--- config.mk ---
export PLATFORM = asap7
export DESIGN_NAME = fetch_stage
export DESIGN_NICKNAME = d
export VERILOG_FILES = /design/src/rtl/fetch_stage_pkg.sv /design/src/rtl/fetch_stage_if_id_reg.sv /design/src/rtl/fetch_stage.sv
export SDC_FILE = /design/constraint.sdc
export NUM_CORES = 1
export LEC_CHECK = 0
export BUFFER_PORTS_ARGS = -buffer_cell BUFx2_ASAP7_75t_R
export CORE_MARGIN = 1
export CORE_UTILIZATION = 27
export CORNER = WC
export DETAILED_ROUTE_END_ITERATION = 7
export PLACE_DENSITY = 0.57
export SLEW_MARGIN = 20
export SYNTH_ARGS = -nofsm -noshare
export SYNTH_HDL_FRONTEND = slang
export SYNTH_SLANG_ARGS = --single-unit
--- constraint.sdc ---
# times in ps, capacitances in fF
create_clock -name clk -period 625 [get_ports clk]
set_input_delay 62.5 -clock clk [delete_from_list [all_inputs] [get_ports clk]]
set_output_delay 62.5 -clock clk [all_outputs]
set_load 1 [all_outputs]
--- src/rtl/fetch_stage_pkg.sv ---
// fetch_stage_pkg: shared definitions for the instruction fetch stage and the
// control decoder.
//   - fetch_state_e : fetch FSM state encodings
//   - DEF_RESET_PC / DEF_NOP_INSTR : parameter defaults
//   - OP_* : primary opcode constants (instr[31:26])
//   - jump_target() : J-type target from PC+4 and the instruction word
package fetch_stage_pkg;

  typedef enum logic [1:0] {
    S_REQ   = 2'd0,
    S_WAIT  = 2'd1,
    S_HOLD  = 2'd2,
    S_DRAIN = 2'd3
  } fetch_state_e;

  localparam logic [31:0] DEF_RESET_PC  = 32'h0000_0000;
  localparam logic [31:0] DEF_NOP_INSTR = 32'h0000_0000;

  localparam logic [5:0] OP_RTYPE = 6'b000000;
  localparam logic [5:0] OP_LW    = 6'b100011;
  localparam logic [5:0] OP_SW    = 6'b101011;
  localparam logic [5:0] OP_BEQ   = 6'b000100;
  localparam logic [5:0] OP_BNE   = 6'b000101;
  localparam logic [5:0] OP_J     = 6'b000010;

  function automatic logic [31:0] jump_target(input logic [31:0] pc4,
                                              input logic [31:0] instr);
    return {pc4[31:28], instr[25:0], 2'b00};
  endfunction

endpackage

--- src/rtl/fetch_stage_if_id_reg.sv ---
// if_id_reg: IF/ID pipeline register with a 1-entry skid buffer.
//   clk, rst_n     : clock, synchronous active-low reset
//   flush          : drop both the IF/ID entry and the skid entry
//   load           : a fetched word arrives (load_instr / load_pc4)
//   out_ready      : consumer accepts on out_valid && out_ready
//   out_valid, out_instr, out_pc4 : registered IF/ID contents
// A load lands in the main register when it is empty or being taken this
// cycle, otherwise in the skid. The skid refills the main register when the
// consumer takes it.
module if_id_reg
  import fetch_stage_pkg::*;
#(
  parameter logic [31:0] NOP_INSTR = DEF_NOP_INSTR
) (
  input  logic        clk,
  input  logic        rst_n,
  input  logic        flush,
  input  logic        load,
  input  logic [31:0] load_instr,
  input  logic [31:0] load_pc4,
  input  logic        out_ready,
  output logic        out_valid,
  output logic [31:0] out_instr,
  output logic [31:0] out_pc4
);

  logic        valid_q, valid_d;
  logic [31:0] instr_q, instr_d;
  logic [31:0] pc4_q, pc4_d;
  logic        skid_vld_q, skid_vld_d;
  logic [31:0] skid_instr_q, skid_instr_d;
  logic [31:0] skid_pc4_q, skid_pc4_d;
  logic        take;

  assign take = valid_q && out_ready;

  always_comb begin
    valid_d      = valid_q;
    instr_d      = instr_q;
    pc4_d        = pc4_q;
    skid_vld_d   = skid_vld_q;
    skid_instr_d = skid_instr_q;
    skid_pc4_d   = skid_pc4_q;
    if (flush) begin
      valid_d    = 1'b0;
      instr_d    = NOP_INSTR;
      skid_vld_d = 1'b0;
    end else begin
      if (take) begin
        if (skid_vld_q) begin
          valid_d    = 1'b1;
          instr_d    = skid_instr_q;
          pc4_d      = skid_pc4_q;
          skid_vld_d = 1'b0;
        end else begin
          valid_d = 1'b0;
          instr_d = NOP_INSTR;
        end
      end
      // The fetch FSM never loads while the skid is occupied, so a load
      // cannot collide with the skid refill above.
      if (load) begin
        if (!valid_q || take) begin
          valid_d = 1'b1;
          instr_d = load_instr;
          pc4_d   = load_pc4;
        end else begin
          skid_vld_d   = 1'b1;
          skid_instr_d = load_instr;
          skid_pc4_d   = load_pc4;
        end
      end
    end
  end

  always_ff @(posedge clk) begin
    if (!rst_n) begin
      valid_q      <= 1'b0;
      instr_q      <= NOP_INSTR;
      pc4_q        <= 32'h0;
      skid_vld_q   <= 1'b0;
      skid_instr_q <= NOP_INSTR;
      skid_pc4_q   <= 32'h0;
    end else begin
      valid_q      <= valid_d;
      instr_q      <= instr_d;
      pc4_q        <= pc4_d;
      skid_vld_q   <= skid_vld_d;
      skid_instr_q <= skid_instr_d;
      skid_pc4_q   <= skid_pc4_d;
    end
  end

  assign out_valid = valid_q;
  assign out_instr = instr_q;
  assign out_pc4   = pc4_q;

endmodule

--- src/rtl/fetch_stage.sv ---
// fetch_stage: MIPS instruction fetch with single-outstanding imem requests.
//   clk, rst_n                 : clock, synchronous active-low reset
//   imem_req/addr/gnt          : request channel (addr = PC)
//   imem_rvalid/rdata          : response channel, no backpressure
//   id_valid/ready/instr/pc4   : IF/ID output with valid/ready handshake
//   id_opcode                  : id_instr[31:26] to the control decoder
//   jump                       : decoder jump, honoured on an id handshake
//   br_taken/br_target         : taken branch redirect from execute
module fetch_stage
  import fetch_stage_pkg::*;
#(
  parameter logic [31:0] RESET_PC  = DEF_RESET_PC,
  parameter logic [31:0] NOP_INSTR = DEF_NOP_INSTR
) (
  input  logic        clk,
  input  logic        rst_n,
  output logic        imem_req,
  output logic [31:0] imem_addr,
  input  logic        imem_gnt,
  input  logic        imem_rvalid,
  input  logic [31:0] imem_rdata,
  output logic        id_valid,
  input  logic        id_ready,
  output logic [31:0] id_instr,
  output logic [5:0]  id_opcode,
  output logic [31:0] id_pc4,
  input  logic        jump,
  input  logic        br_taken,
  input  logic [31:0] br_target
);

  fetch_state_e state_q, state_d;
  logic [31:0]  pc_q, pc_d;
  logic [31:0]  pend_pc4_q, pend_pc4_d;
  logic         hs, jump_fire, redirect, accept, load, outstanding;
  logic [31:0]  target;

  assign hs        = id_valid && id_ready;
  assign jump_fire = jump && hs;
  // Branch is the older instruction, so it wins over a same-cycle jump.
  assign redirect  = br_taken || jump_fire;
  assign target    = br_taken ? br_target : jump_target(id_pc4, id_instr);
  assign accept    = !id_valid || hs;
  assign load      = (state_q == S_WAIT) && imem_rvalid && !redirect;

  // A request is still in flight after this edge if it was just granted or
  // its response has not yet come back.
  assign outstanding = ((state_q == S_REQ) && imem_gnt) ||
                       (((state_q == S_WAIT) || (state_q == S_DRAIN)) && !imem_rvalid);

  always_comb begin
    state_d    = state_q;
    pc_d       = pc_q;
    pend_pc4_d = pend_pc4_q;
    unique case (state_q)
      S_REQ:   if (imem_gnt) begin
                 pc_d       = pc_q + 32'd4;
                 pend_pc4_d = pc_q + 32'd4;
                 state_d    = S_WAIT;
               end
      S_WAIT:  if (imem_rvalid) state_d = accept ? S_REQ : S_HOLD;
      S_HOLD:  if (hs) state_d = S_REQ;
      S_DRAIN: if (imem_rvalid) state_d = S_REQ;
      default: state_d = S_REQ;
    endcase
    // A redirect in DRAIN that coincides with the squashed response leaves
    // nothing in flight, so it restarts fetch instead of draining again.
    if (redirect) begin
      pc_d    = target & ~32'h3;
      state_d = outstanding ? S_DRAIN : S_REQ;
    end
  end

  always_ff @(posedge clk) begin
    if (!rst_n) begin
      state_q    <= S_REQ;
      pc_q       <= RESET_PC;
      pend_pc4_q <= 32'h0;
    end else begin
      state_q    <= state_d;
      pc_q       <= pc_d;
      pend_pc4_q <= pend_pc4_d;
    end
  end

  // Memory shares rst_n; keep the request low while it is held in reset.
  assign imem_req  = rst_n && (state_q == S_REQ);
  assign imem_addr = pc_q;
  assign id_opcode = id_instr[31:26];

  if_id_reg #(.NOP_INSTR(NOP_INSTR)) u_if_id (
    .clk        (clk),
    .rst_n      (rst_n),
    .flush      (redirect),
    .load       (load),
    .load_instr (imem_rdata),
    .load_pc4   (pend_pc4_q),
    .out_ready  (id_ready),
    .out_valid  (id_valid),
    .out_instr  (id_instr),
    .out_pc4    (id_pc4)
  );

endmodule
==> metrics.csv, run 1 <==
metric,value,unit
number of routed nets with antenna violations,0,
P_int,510,uW
critical path launch point,state_q[0]$_SDFFE_PN0P_,
1st-iter DRT viols,315,
maximum VDD drop,2080,uV
total leakage power,2.24,uW
Final Critical Period,529,ps
Max Cap Viol,0,
Sw Share,0.269,
# port buffers,170,
Tot GR Track Use,0.0703,
Worst EP arrival,632,ps
run status,finished clean,
top layer reached by signal wires,M5,
Seq cells post-synth,190,
number of setup buffers added after CTS,0,
Synth top area share,0.377,
gr ovfl total,0,
Fmax achieved,1.89,GHz
R2R Path End,u_if_id.skid_instr_q[6]$_SDFFE_PN0P_,
vias in the first global route,9529,
H-tree Lvls,4,
synth top area cells,"DFFHQNx1, OA211x2, BUFx2",
Die Y,25.3,um
hold slack final,7.62,ps
M2 wire length,1.59,mm
share of cells above drive strength 1,0.476,
"Slew Viols, Final",0,
setup TNS,0,ps
Layout Nets,1338,
Crit Path Category,reg -> reg,
clock sinks,190,
critical path endpoint category,flip-flop,
via count,10600,
Max transition margin,0.285,
Syn Std Cell Area,147,um^2
Post-synth top cells,"INVx1, BUFx2, DFFHQNx1",
clock power share,0.436,
Final Cycle Share,0.846,
hold buffer count at CTS,35,
"Seq/Total Area, Yosys",0.377,
Flop pwr share,0.438,
Syn Area/Cell,0.120,um^2
Ant. Diodes,0,
wire length on M3,1.75,mm
CTS resizes,0,
Via density,7.30,
RD Place Congestion,0.554,
worst r2r src,state_q[0]$_SDFFE_PN0P_,
CTS tree,built,
Comb pwr share,0.126,
Rows,86,
Initial Util,0.272,
Die W,25.3,um
Worst Hold Class,in -> reg,
core area,540,um^2
Cell variety after synth,41,
leading area contributor after synthesis,DFFHQNx1,
M4 wire len,369,um
DR pass1 iterations,4,
fillers,2453,
crit path capture,u_if_id.skid_instr_q[6]$_SDFFE_PN0P_,
area grow syn2layout,10.7,%
Switching Power,189,uW
WL final,3.79,mm
ys async rst share,0,
"Clk pin slew, worst setup/hold paths",23,ps
first-pass GRT wire length,5.58,mm
full die area,642,um^2
power density over the cells,4310,nW/um^2
RSZ-0062 raised after global routing,false,
clk_skew,10.7,ps
final setup violation count,0,
DRC viols,0,
Worst-Margin Slew,229,ps
HPWL after DPL,2.72,mm
final hold vios,0,
Max Root-Sink Buffers,2,
IO Count,175,
worst-path fanout max,26,
most numerous cell in the Yosys netlist,INVx1,
number of CTS-inserted buffers,17,
Synth Warn #,1,
worst r2r path cells,5,
Avg WL per Cell,2.61,um
FF-to-FF setup slack,96,ps
Critical Path Start Type,flip-flop,
worst skew pair latency,118,ps
Worst Path Required,729,ps
Most used DFF post-synth,DFFHQNx1,
Post-Synthesis Cells,1223,
clk root buf,BUFx8,
largest net degree at the start of global routing,78,
[layer usage]
layer  vias to the layer above  global-route usage
M7                           -                   0
M3                         572               0.134
M4                         109              0.0309
M6                           0                   0
M2                        5806               0.163
M5                           0              0.0151
M1                        4108                   -
[worst min-delay path by stage]
stage | depth (start not counted) | to | from | slack, ps
final | 4 | imem_addr[29]$_SDFFE_PN0P_ | br_target[29] | 8
after detailed placement | 2 | u_if_id.out_pc4[1]$_SDFFE_PN0N_ | u_if_id.out_pc4[1]$_SDFFE_PN0N_ | 89
after global routing | 4 | imem_addr[29]$_SDFFE_PN0P_ | br_target[29] | 4
after floorplan | 2 | imem_addr[29]$_SDFFE_PN0P_ | br_target[29] | 73
after CTS | 3 | imem_addr[10]$_SDFFE_PN0P_ | br_target[10] | 4
after global placement | 2 | u_if_id.out_pc4[0]$_SDFFE_PN0N_ | u_if_id.out_pc4[0]$_SDFFE_PN0N_ | 90
[layout make-up]
cell class,count,area [um^2],share of cell area
tap,172,5.02,0.0308
clock buffer,18,5.74,0.0353
sequential,190,55.4,0.340
clock inverter,14,2.83,0.0174
timing repair buffer,235,17.7,0.108
inverter,207,9.08,0.0558
tie,2,0.0875,0.000537
multi-input combinational,614,67.0,0.411
[placed cells by master, fill, tap and decap left out, drive strengths merged, types with 10 or more instances in the layout]
cell type	instances
OR3	22
OAI21	13
BUF	253
AND4	10
OA21	58
INV	215
AND3	16
OR4	15
AND2	63
AO221	43
XNOR2	14
OR2	41
AO21	26
DFFHQN	190
NAND2	76
OA211	143
[flip-flops by register name (all words and copies together) (netlist names)]
| signal | flops |
|---|---|
| u_if_id.out_instr | 32 |
| u_if_id.out_pc4 | 32 |
| u_if_id.skid_instr_q | 32 |
| imem_addr | 30 |
| pend_pc4_q | 30 |
| u_if_id.skid_pc4_q | 30 |
| state_q | 2 |
| u_if_id.out_valid | 1 |
| u_if_id.skid_vld_q | 1 |
[cells by family after synthesis]
family,Yosys count,share of synthesized area
AO/OA/AOI/OAI,338,0.278
other,1,0.000297
flip-flops,190,0.377
buffers and inverters,418,0.168
XOR/XNOR,15,0.0165
AND/OR/NAND/NOR,261,0.161
[power by group through the flow]
stage | sequential (uW) | combinational [uW] | clock, uW
global route | 308 | 93.4 | 319
CTS | 307 | 89.0 | 310
floorplan | 314 | 70.4 | 0
global placement | 316 | 85.6 | 0
detailed placement | 316 | 85.9 | 0
finish | 307 | 88.6 | 306
[per-stage QoR]
stage	power [uW]	cells	worst slack, ps	utilization	instance area (um^2)
finish	701	1452	96.5	0.301	163
floorplan	384	1224	155	-	147
CTS	706	1450	98.3	0.301	163
global placement	402	1383	104	0.280	151
global route	720	1452	76.9	0.301	163
detailed placement	402	1383	103	0.280	151
[worst max-delay path, cell delays in order (launching register included)]
cell and delay [ps]:
DFFHQNx1 125, OR4x1 76, OR3x1 91, BUFx2 94, OR2x2 58, OA211x2 53
No activity file was read; power rests on OpenSTA's default activity.
==> run 2: changes to the inputs <==
==> constraint.sdc (replaced) <==
# times in ps, capacitances in fF
create_clock -name clk -period 530 [get_ports clk]
set_input_delay 53 -clock clk [delete_from_list [all_inputs] [get_ports clk]]
set_output_delay 53 -clock clk [all_outputs]
set_load 1 [all_outputs]
==> run 2 against run 1 <==
  * Worst setup slack worse by 58 ps
  * Clock skew down 0.16 ps
  * Global-route usage about the same
  * Critical path depth up 1
  * Register-to-register slack worse by 58 ps
  * Critical path type unchanged
  * First-iteration DRC count down 21%
  * Critical endpoint is now imem_addr[26]$_SDFFE_PN0P_
  * Die area unchanged
==> metrics.csv, run 2 (same netlist as run 1, synthesis figures left out) <==
metric,value,unit
run status,finished clean,
core area,540,um^2
"commonest non-fill, non-tap cells in the layout","BUFx2, INVx1, DFFHQNx1, OA211x2, NAND2x1",
Rows,86,
register area,55.4,um^2
clk root buf,BUFx8,
Avg WL per Cell,2.56,um
number of CTS-inserted buffers,17,
Critical Path Start Type,flip-flop,
Ant. Diodes,0,
1st-iter DRT viols,250,
Die W,25.3,um
Worst-Margin Slew,206,ps
number of routed nets with antenna violations,0,
"Clk pin slew, worst setup/hold paths",21,ps
# port buffers,170,
full die area,642,um^2
worst r2r src,imem_addr[20]$_SDFFE_PN0P_,
clk_skew,10.5,ps
area grow syn2layout,12.8,%
Final Cycle Share,0.928,
WL final,3.77,mm
Fmax achieved,2.03,GHz
crit path capture,imem_addr[26]$_SDFFE_PN0P_,
Crit path top cell by count,OR4x1,
"Cell Chain, Critical Path",OR4x1 -> OR4x1 -> BUFx2 -> NOR2x1 -> AOI22x1 -> AO32x1,
IO Count,175,
gr ovfl total,0,
setup TNS,0,ps
hold depth,4,
critical path launch point,imem_addr[20]$_SDFFE_PN0P_,
R2R Path End,imem_addr[26]$_SDFFE_PN0P_,
Tot GR Track Use,0.0701,
worst skew pair latency,118,ps
worst-path fanout max,12,
largest net degree at the start of global routing,59,
Worst EP arrival,596,ps
critical path endpoint category,flip-flop,
DR pass1 iterations,4,
via count,10600,
Max Root-Sink Buffers,2,
maximum VDD drop,2570,uV
Non-Filler Instances,1475,
final hold vios,0,
H-tree Lvls,4,
"slowest stage delay, CP",115,ps
HPWL after DPL,2.75,mm
Final Critical Period,492,ps
total leakage power,2.31,uW
first-pass GRT wire length,5.58,mm
clock sinks,190,
area of the multi-input gates,67.0,um^2
placed insts,1403,
share of cells above drive strength 1,0.485,
Layout Nets,1361,
"commonest non-fill, non-tap cell in the layout",BUFx2,
Crit Path Category,reg -> reg,
CTS resizes,0,
FF-to-FF setup slack,38,ps
Die Y,25.3,um
fillers,2446,
power density over the cells,5180,nW/um^2
Max Cap Viol,0,
slowest CP cell,OR4x1,
RSZ-0062 raised after global routing,false,
Worst Path Required,634,ps
final setup violation count,0,
"Slew Viols, Final",0,
Via density,7.17,
Max transition margin,0.357,
worst r2r path cells,6,
Worst Hold Class,in -> reg,
vias in the first global route,9572,
RD Place Congestion,0.546,
Initial Util,0.272,
DRC viols,0,
CTS tree,built,
[run 2: cell count changes in the layout (fill, tap and decap cells not counted), moves of 2 or more]
cell,change
CKINVDCx8,-3
BUFx2,+19
CKINVDCx5p33,+4
INVx6,-3
INVx5,-2
BUFx6f,+6
BUFx24,+3
[run 2: through the flow]
step           area [um^2]   util  power (uW)  worst slack, ps  hold slack [ps]
2_1_floorplan          147      -         452             60.3             63.2
3_3_place_gp           153  0.284         474             57.2             89.3
3_5_place_dp           153  0.284         475             52.8             88.1
4_1_cts                166  0.307         865             46.0            0.223
5_1_grt                166  0.307         881             35.3            0.287
6_report               166  0.307         860             38.0             2.51
[run 2: layout make-up]
type | instances | share of cell area
Multi-Input combinational cell | 614 | 0.404
Sequential cell | 190 | 0.334
Timing Repair Buffer | 258 | 0.119
Inverter | 207 | 0.0547
Clock buffer | 21 | 0.0425
Tap cell | 172 | 0.0302
Clock inverter | 11 | 0.0161
Tie cell | 2 | 0.000527
[run 2: critical path: cells and delay by family (launching register included)]
family                 cells  cell delay [ps]
buffers and inverters      1               62
DFF                        1               97
AOI/OAI and AO/OA          2               88
and+or+nand+nor            3              229
[run 2: worst min-delay path by stage]
stage / from / endpoint
after floorplan: br_target[29] / imem_addr[29]$_SDFFE_PN0P_
after global placement: u_if_id.out_pc4[0]$_SDFFE_PN0N_ / u_if_id.out_pc4[0]$_SDFFE_PN0N_
after detailed placement: u_if_id.out_pc4[1]$_SDFFE_PN0N_ / u_if_id.out_pc4[1]$_SDFFE_PN0N_
after CTS: br_target[29] / imem_addr[29]$_SDFFE_PN0P_
after global routing: br_target[27] / imem_addr[27]$_SDFFE_PN0P_
final: br_target[29] / imem_addr[29]$_SDFFE_PN0P_
[run 2: timing repair]
item | in CTS | in global routing
hold buffers | 38 | 0
endpoints found under the hold margin | 37 | 0
setup buffers | 0 | 0
[run 2: report_power, final]
part / total [uW] / internal [uW] / switching, uW / leakage (uW)
clock network: 393 / 240 / 153 / 0.176
registers: 360 / 352 / 7.99 / 0.490
logic: 107 / 50.5 / 55.0 / 1.64
total: 860 / 642 / 216 / 2.31
[run 2: metal layers]
metal | routed length (um) | vias to the layer above | part of all wire | global-route usage
M7 | 0 | - | 0 | 0
M5 | 98 | 0 | 0.026 | 0.0168
M3 | 1770 | 577 | 0.47 | 0.137
M2 | 1560 | 5725 | 0.41 | 0.161
M4 | 339 | 118 | 0.090 | 0.0261
M6 | 0 | 0 | 0 | 0
M1 | - | 4155 | - | -
